[config.mk]
export PLATFORM = asap7
export DESIGN_NAME = mmio_uart_tx
export DESIGN_NICKNAME = d
export VERILOG_FILES = /design/src/rtl/mmio_uart_tx.sv
export SDC_FILE = /design/constraint.sdc
export NUM_CORES = 1
export LEC_CHECK = 0
export ABC_AREA = 1
export BUFFER_PORTS_ARGS = -buffer_cell BUFx2_ASAP7_75t_R
export CORE_MARGIN = 0.75
export CORE_UTILIZATION = 50
export CORNER = WC
export CTS_BUF_LIST = BUFx8_ASAP7_75t_R
export DETAILED_ROUTE_END_ITERATION = 8
export HOLD_SLACK_MARGIN = 12.0
export PLACE_DENSITY_LB_ADDON = 0.3
export SETUP_SLACK_MARGIN = 5.0
export SYNTH_ARGS = -nofsm -noshare
export SYNTH_HDL_FRONTEND = slang
export SYNTH_SLANG_ARGS = --single-unit
[constraint.sdc]
# times in ps, capacitances in fF
create_clock -name clk -period 1780 [get_ports clk]
set_input_delay 0 -clock clk [delete_from_list [all_inputs] [get_ports clk]]
set_output_delay 0 -clock clk [all_outputs]
set_load 5 [all_outputs]
[src/rtl/mmio_uart_tx.sv]
// mmio_uart_tx: memory-mapped 8N1 UART transmitter with a TX FIFO.
// Register window of 16 bytes at BASE_ADDR: TXDATA, STATUS, CTRL, reserved.
// Optional parity bit between the data bits and the stop bit is built when
// UART_TX_PARITY_EN is defined (CTRL bit1 then selects odd parity).
module mmio_uart_tx #(
   parameter logic [31:0] BASE_ADDR  = 32'h1000_0000,
   parameter int unsigned CLK_DIV    = 868,
   parameter int unsigned FIFO_DEPTH = 8
) (
   input  logic        clk,
   input  logic        rst,
   input  logic        MemRW,
   input  logic [31:0] Addr_in,
   input  logic [31:0] Data_in,
   output logic        hit,
   output logic [31:0] rdata,
   output logic        txd,
   output logic        irq_empty
);

   localparam int unsigned   AW          = $clog2(FIFO_DEPTH);
   localparam int unsigned   CW          = AW + 1;
   localparam logic [15:0]   BAUD_RELOAD = 16'(CLK_DIV - 1);
   localparam logic [CW-1:0] DEPTH_C     = CW'(FIFO_DEPTH);

   typedef enum logic [2:0] {
      S_IDLE,
      S_START,
      S_DATA,
`ifdef UART_TX_PARITY_EN
      S_PARITY,
`endif
      S_STOP
   } state_t;

   state_t        r_state, w_state_next;

   logic [7:0]    r_mem [FIFO_DEPTH];
   logic [AW-1:0] r_wptr, r_rptr;
   logic [CW-1:0] r_count, w_count_next;

   logic          r_ovf, r_tx_en, r_txd, r_irq;
   logic [15:0]   r_baud, w_baud_next;
   logic [7:0]    r_shift, w_shift_next;
   logic [2:0]    r_bitcnt, w_bitcnt_next;
   logic          w_txd_next;

   logic          w_hit, w_wr;
   logic [1:0]    w_off;
   logic          w_empty, w_full, w_busy, w_baud_zero;
   logic          w_pop, w_push_req, w_push, w_ovf_set;
   logic          w_odd_rd;
   logic [7:0]    w_count8;
   logic          w_unused;

`ifdef UART_TX_PARITY_EN
   logic          r_odd, r_par, w_par_next;
   assign w_odd_rd = r_odd;
`else
   assign w_odd_rd = 1'b0;
`endif

   // Address decode and FIFO status
   assign w_hit       = (Addr_in[31:4] == BASE_ADDR[31:4]);
   assign w_wr        = MemRW & w_hit;
   assign w_off       = Addr_in[3:2];
   assign w_empty     = (r_count == '0);
   assign w_full      = (r_count == DEPTH_C);
   assign w_busy      = (r_state != S_IDLE);
   assign w_baud_zero = (r_baud == '0);
   assign w_count8    = 8'(r_count);

   // A full FIFO still accepts a byte when the head leaves on the same edge
   assign w_push_req   = w_wr && (w_off == 2'd0);
   assign w_push       = w_push_req && (!w_full || w_pop);
   assign w_ovf_set    = w_push_req && !w_push;
   assign w_count_next = r_count + CW'(w_push) - CW'(w_pop);

   assign w_unused = ^{Addr_in[1:0], Data_in[31:8]};

   assign hit       = w_hit;
   assign txd       = r_txd;
   assign irq_empty = r_irq;

   // Next-state, baud/shift datapath and registered txd level for the FSM
   always_comb begin
      w_state_next  = r_state;
      w_baud_next   = r_baud;
      w_shift_next  = r_shift;
      w_bitcnt_next = r_bitcnt;
      w_pop         = 1'b0;
      w_txd_next    = 1'b1;
`ifdef UART_TX_PARITY_EN
      w_par_next    = r_par;
`endif
      case (r_state)
         S_IDLE: begin
            if (r_tx_en && !w_empty) begin
               w_pop         = 1'b1;
               w_shift_next  = r_mem[r_rptr];
               w_baud_next   = BAUD_RELOAD;
               w_bitcnt_next = '0;
               w_state_next  = S_START;
`ifdef UART_TX_PARITY_EN
               w_par_next    = (^r_mem[r_rptr]) ^ r_odd;
`endif
            end
         end
         S_START: begin
            if (w_baud_zero) begin
               w_baud_next  = BAUD_RELOAD;
               w_state_next = S_DATA;
            end else begin
               w_baud_next = r_baud - 16'd1;
            end
         end
         S_DATA: begin
            if (w_baud_zero) begin
               w_shift_next  = {1'b0, r_shift[7:1]};
               w_bitcnt_next = r_bitcnt + 3'd1;
               w_baud_next   = BAUD_RELOAD;
               if (r_bitcnt == 3'd7) begin
`ifdef UART_TX_PARITY_EN
                  w_state_next = S_PARITY;
`else
                  w_state_next = S_STOP;
`endif
               end
            end else begin
               w_baud_next = r_baud - 16'd1;
            end
         end
`ifdef UART_TX_PARITY_EN
         S_PARITY: begin
            if (w_baud_zero) begin
               w_baud_next  = BAUD_RELOAD;
               w_state_next = S_STOP;
            end else begin
               w_baud_next = r_baud - 16'd1;
            end
         end
`endif
         S_STOP: begin
            if (w_baud_zero) begin
               if (r_tx_en && !w_empty) begin
                  w_pop         = 1'b1;
                  w_shift_next  = r_mem[r_rptr];
                  w_baud_next   = BAUD_RELOAD;
                  w_bitcnt_next = '0;
                  w_state_next  = S_START;
`ifdef UART_TX_PARITY_EN
                  w_par_next    = (^r_mem[r_rptr]) ^ r_odd;
`endif
               end else begin
                  w_state_next = S_IDLE;
               end
            end else begin
               w_baud_next = r_baud - 16'd1;
            end
         end
         default: w_state_next = S_IDLE;
      endcase

      // txd is registered, so derive the level from the state being entered
      case (w_state_next)
         S_START:  w_txd_next = 1'b0;
         S_DATA:   w_txd_next = w_shift_next[0];
`ifdef UART_TX_PARITY_EN
         S_PARITY: w_txd_next = w_par_next;
`endif
         default:  w_txd_next = 1'b1;
      endcase
   end

   // FSM state register
   always_ff @(posedge clk) begin
      if (rst) r_state <= S_IDLE;
      else     r_state <= w_state_next;
   end

   // Datapath, FIFO pointers and control/status registers
   always_ff @(posedge clk) begin
      if (rst) begin
         r_wptr   <= '0;
         r_rptr   <= '0;
         r_count  <= '0;
         r_ovf    <= 1'b0;
         r_tx_en  <= 1'b1;
         r_baud   <= '0;
         r_shift  <= '0;
         r_bitcnt <= '0;
         r_txd    <= 1'b1;
         r_irq    <= 1'b1;
`ifdef UART_TX_PARITY_EN
         r_odd    <= 1'b0;
         r_par    <= 1'b0;
`endif
      end else begin
         r_baud   <= w_baud_next;
         r_shift  <= w_shift_next;
         r_bitcnt <= w_bitcnt_next;
         r_txd    <= w_txd_next;
         r_count  <= w_count_next;
         r_irq    <= (w_count_next == '0) && (w_state_next == S_IDLE);
`ifdef UART_TX_PARITY_EN
         r_par    <= w_par_next;
`endif
         if (w_push) r_wptr <= r_wptr + AW'(1);
         if (w_pop)  r_rptr <= r_rptr + AW'(1);
         if (w_ovf_set) begin
            r_ovf <= 1'b1;
         end else if (w_wr && (w_off == 2'd1) && Data_in[3]) begin
            r_ovf <= 1'b0;
         end
         if (w_wr && (w_off == 2'd2)) begin
            r_tx_en <= Data_in[0];
`ifdef UART_TX_PARITY_EN
            r_odd   <= Data_in[1];
`endif
         end
      end
   end

   // FIFO storage; contents need no reset since count gates every read
   always_ff @(posedge clk) begin
      if (w_push) r_mem[r_wptr] <= Data_in[7:0];
   end

   // Combinational read mux for the single-cycle load path
   always_comb begin
      rdata = '0;
      if (w_hit) begin
         case (w_off)
            2'd1:    rdata = {16'h0000, w_count8, 4'h0, r_ovf, w_busy, w_empty, w_full};
            2'd2:    rdata = {30'h0, w_odd_rd, r_tx_en};
            default: rdata = '0;
         endcase
      end
   end

endmodule

==> summary.md <==
The run finished with clean final reports. The run gives 0 as the max-capacitance violation count. The clock reaches the later pin of the worst-skew pair after 84 ps. The post-route fraction of the period consumed by the critical path works out to 0.384. Walking the worst path, the cells encountered are AND2x4, AND3x4, NOR2x2, NAND2x2, OAI21x1, NAND2x2, NOR2x1, OAI21x1, FAx1, INVx1, AND2x2, AO21x1, OAI21x1, AOI21x1. The post-synthesis async set-or-reset flop share is 0. The total global routing track utilization was 0.0936; the number of I/O port buffers was 51. The net switching power of the design came out at 0.0918 mW. The cell at the root of the clock tree was BUFx8_ASAP7_75t_R. OpenSTA, run right after detailed placement, puts the worst setup slack at 1099 ps.

For this run the aggregate overflow at the end of global routing stands at 0. In this run the most critical hold path is launched from Data_in[0]. The tools report the die area as 215 sq um.

The run gives 0 as the final count of pins violating max slew. For the CTS H-tree depth, the log shows 3. The endpoint required time on the critical path was 1844 ps; the routed wire length was 1.57 mm.

The tools report the share of the core filled with cells in the final layout as 0.543. The worst setup path is of the flop to flop kind. The tools report the number of placed cells counting well taps as 816.

Derived from the worst setup path, the maximum achievable clock frequency is 1.46 GHz. Path class of the lowest-slack min-delay path: primary input to flop. In this run, CTS created clock tree buffers numbering 9. For the first-pass GRT wire length, the log shows 2.59 mm. The worst register-to-register path ends at irq_empty. The final hold violation count was 0. 102 I/O pins were placed. In the post-route analysis, the smallest setup slack over all paths is 1096 ps. The average cell area after synthesis is 0.123 sq um, and the number of detailed-route iterations in the first pass is 4. For the final database, setup skew stands at 6.52 ps. For the share of power burned in the clock network, the log shows 0.164.

The total cell area at the placement stage came out at 88.0 sq um. At the pin with the least slew margin, the transition time is 251 ps. The sequential cell area fraction in the yosys report came out at 0.370.

The run gives 0.510 as the starting density of the core. Counting instances in the post-synthesis netlist gives the leading cell types as 114 x AO21x1_ASAP7_75t_R, 110 x DFFHQNx1_ASAP7_75t_R, 108 x NOR2x1_ASAP7_75t_R, 57 x INVx1_ASAP7_75t_R. The number of gates resized after CTS was 0. Clock tree synthesis found a total of 110 sinks.

The startpoint identified for the worst register-to-register timing path is r_count[2]. Clock-pin slew was measured on the worst setup and hold paths at 31 ps. The tools report the number of global-route vias before repair as 5822. Setup repair after global routing left no endpoint under its margin. The tools report the number of cells produced by synthesis as 702.

The arrival time of data at the critical path endpoint was 748 ps. Across the VDD grid, the largest voltage drop is 0.000786 V. STA classifies the critical path startpoint as a flop. For this run, the number of standard cells in the final layout without fillers is 850. Entering global routing, the biggest net connects 34 pins. The switching share of power was 0.400. Power density over the cells: 2490 nW/um^2. TritonCTS built the clock tree.

For this block, the initial DRC count from the detailed router was 156. Count of cells along the worst hold path: 4. The setup slack of the most critical reg-to-reg path is 1096 ps, and the placer congestion estimate is 0.559. The relative slew slack was 0.216. The static leakage was 1110 nW; the via-per-instance ratio was 6.94.

The run gives 1 as the number of warnings issued by yosys. For the worst flop-to-flop path, the logic depth is 14. Highest fanout seen on the critical path: 14. The run gives 33 as the number of distinct library cells after synthesis. The portion of synthesized cell area occupied by the leading cell type is 0.370, and the die width is 14.7 microns.

The final routed wire length divided by cell count works out to 1.85 microns. Yosys attributes the largest share of cell area to DFFHQNx1_ASAP7_75t_R 37%, AO21x1_ASAP7_75t_R 12%, NOR2x1_ASAP7_75t_R 11%. Once the clock tree was built, the setup fixing pass inserted 0 buffers.

The die height came out at 14.7 microns. Routed length on M2: 607 microns. The clock passes through at most 2 buffers. The standard cell with the maximum stage delay on the critical path is DFFHQNx1_ASAP7_75t_R. For the combinational group share of total power, the log shows 0.487. Final antenna diode count: 0. The placed wire-length estimate was 1.08 mm; the floorplan core area was 170 sq um. Yosys instantiated no cell more often than AO21x1_ASAP7_75t_R.

Area growth from synthesis to layout: 6.49%. The most used flip-flop cell after synthesis is DFFHQNx1_ASAP7_75t_R. After detailed routing, the M4 layer carries 116 microns of wire. For the sequential share of power, the log shows 0.349. Post-detailed-route count of antenna-violating nets: 0. The mapped netlist covers 86.7 sq um. The worst stage delay on the critical path is 103 ps. The tools report the routed via count as 5896.

The hold-critical path endpoint is r_tx_en. The proportion of layout cells with a drive suffix above 1 was 0.247. The tools report the M3 wire length as 775 microns.

The internal portion of the total power is 0.137 mW. Subtracting the final worst setup slack from the clock period gives 684 ps. Setup violations remaining at the end of the flow were counted as 0.

Cell type contributing the most total cell area after synthesis: DFFHQNx1_ASAP7_75t_R. In the routed design, unresolved DRC markers number 0. After the last flow step, the layout net total stands at 817.

The post-route cell area is 92.3 sq um. The floorplan has 48 rows. Setup total negative slack on the finished layout was measured at 0 ps. The synthesized design contains 110 register bits.

The worst setup path is captured at a flop. Among the stages of the critical path, the cell type that occurs most often is OAI21x1_ASAP7_75t_R.
[layer usage]
layer / up-vias / part of all wire / global-route usage
M7: - / 0 / 0
M6: 0 / 0 / 0
M5: 0 / 0.046 / 0.0277
M4: 77 / 0.074 / 0.0254
M3: 291 / 0.49 / 0.193
M2: 3159 / 0.39 / 0.208
M1: 2369 / - / -
[what timing repair did]
action                                  in CTS  in global routing
hold endpoints to repair                    81                  0
endpoints found under the setup margin       0                  0
hold buffers                                18                  0
[sequential cells by signal, summed over array words and instances (netlist names), named ones only]
| signal | count |
|---|---|
| r_wptr | 3 |
| r_shift | 8 |
| r_baud | 16 |
| r_state | 2 |
| r_bitcnt | 3 |
| r_ovf | 1 |
| txd | 1 |
| r_tx_en | 1 |
| r_count | 4 |
| irq_empty | 1 |
| r_rptr | 3 |
| r_mem | 64 |
[logic make-up (layout without fill, tap and decap cells)]
| logic type | Yosys count | count (layout) | synth area share |
|---|---|---|---|
| xor gates and xnor gates | 4 | 4 | 0.00740 |
| adders and majority gates | 1 | 1 | 0.00235 |
| buffers and inverters | 118 | 147 | 0.104 |
| and+or+nand+nor | 248 | 248 | 0.265 |
| AOI/OAI and AO/OA | 220 | 220 | 0.250 |
| other | 1 | 24 | 0.000505 |
| DFF | 110 | 110 | 0.370 |
[power by group through the flow]
| stage | logic, mW | registers, mW | clock network, mW |
|---|---|---|---|
| 2_1_floorplan | 0.102 | 0.0790 | 0 |
| 3_3_place_gp | 0.110 | 0.0822 | 0 |
| 3_5_place_dp | 0.111 | 0.0823 | 0 |
| 4_1_cts | 0.112 | 0.0801 | 0.0381 |
| 5_1_grt | 0.118 | 0.0807 | 0.0396 |
| 6_report | 0.112 | 0.0801 | 0.0376 |
[worst max-delay path, delay by kind of cell (launching register included)]
family                     cells  cell delay [ps]
DFF                            1              103
AOI/OAI and AO/OA              5              152
buffers and inverters          1               30
and+or+nand+nor                7              298
adders and majority gates      1               77
[cells in the final DEF, fill, tap and decap left out, types with 2 or more instances in the layout]
cell and count:
AND2x2_ASAP7_75t_R 21, OR4x1_ASAP7_75t_R 2, INVx1_ASAP7_75t_R 56, AND2x4_ASAP7_75t_R 5
BUFx8_ASAP7_75t_R 10, INVx2_ASAP7_75t_R 4, TIELOx1_ASAP7_75t_R 24, NOR2x1_ASAP7_75t_R 108
AOI21x1_ASAP7_75t_R 37, AO21x2_ASAP7_75t_R 17, AND3x1_ASAP7_75t_R 42, INVx3_ASAP7_75t_R 2
AO32x1_ASAP7_75t_R 7, NAND2x1_ASAP7_75t_R 30, AO21x1_ASAP7_75t_R 114, OR2x2_ASAP7_75t_R 3
NOR2x2_ASAP7_75t_R 7, OA21x2_ASAP7_75t_R 29, CKINVDCx5p33_ASAP7_75t_R 2, BUFx2_ASAP7_75t_R 71
OA211x2_ASAP7_75t_R 3, OAI21x1_ASAP7_75t_R 11, NAND2x2_ASAP7_75t_R 4, OR3x1_ASAP7_75t_R 22
DFFHQNx1_ASAP7_75t_R 109, NAND3x1_ASAP7_75t_R 2, XOR2x2_ASAP7_75t_R 3
[stage by stage]
| step | power, mW | hold slack (ps) |
|---|---|---|
| 2_1_floorplan | 0.181 | 12.7 |
| 3_3_place_gp | 0.192 | 54.7 |
| 3_5_place_dp | 0.193 | 55.6 |
| 4_1_cts | 0.230 | 13.3 |
| 5_1_grt | 0.238 | 15.3 |
| 6_report | 0.230 | 14.8 |
[worst max-delay path by stage]
stage / start / end / slack, ps
3_3_place_gp: r_count[2] / irq_empty / 1102
3_5_place_dp: r_count[2] / irq_empty / 1099
6_report: r_count[2] / irq_empty / 1096
5_1_grt: r_count[2] / irq_empty / 1071
4_1_cts: r_count[2] / irq_empty / 1098
2_1_floorplan: r_baud[0] / irq_empty / 1153
[final cells by class]
cell class / count / area (sq um)
sequential: 110 / 32.1
timing repair buffer: 71 / 5.18
tap: 96 / 2.80
multi-input combinational: 473 / 45.5
tie: 24 / 1.05
inverter: 60 / 2.70
clock buffer: 10 / 1.75
fill: 875 / 77.8
clock inverter: 6 / 1.20
Power figures use the tool's default switching activity.
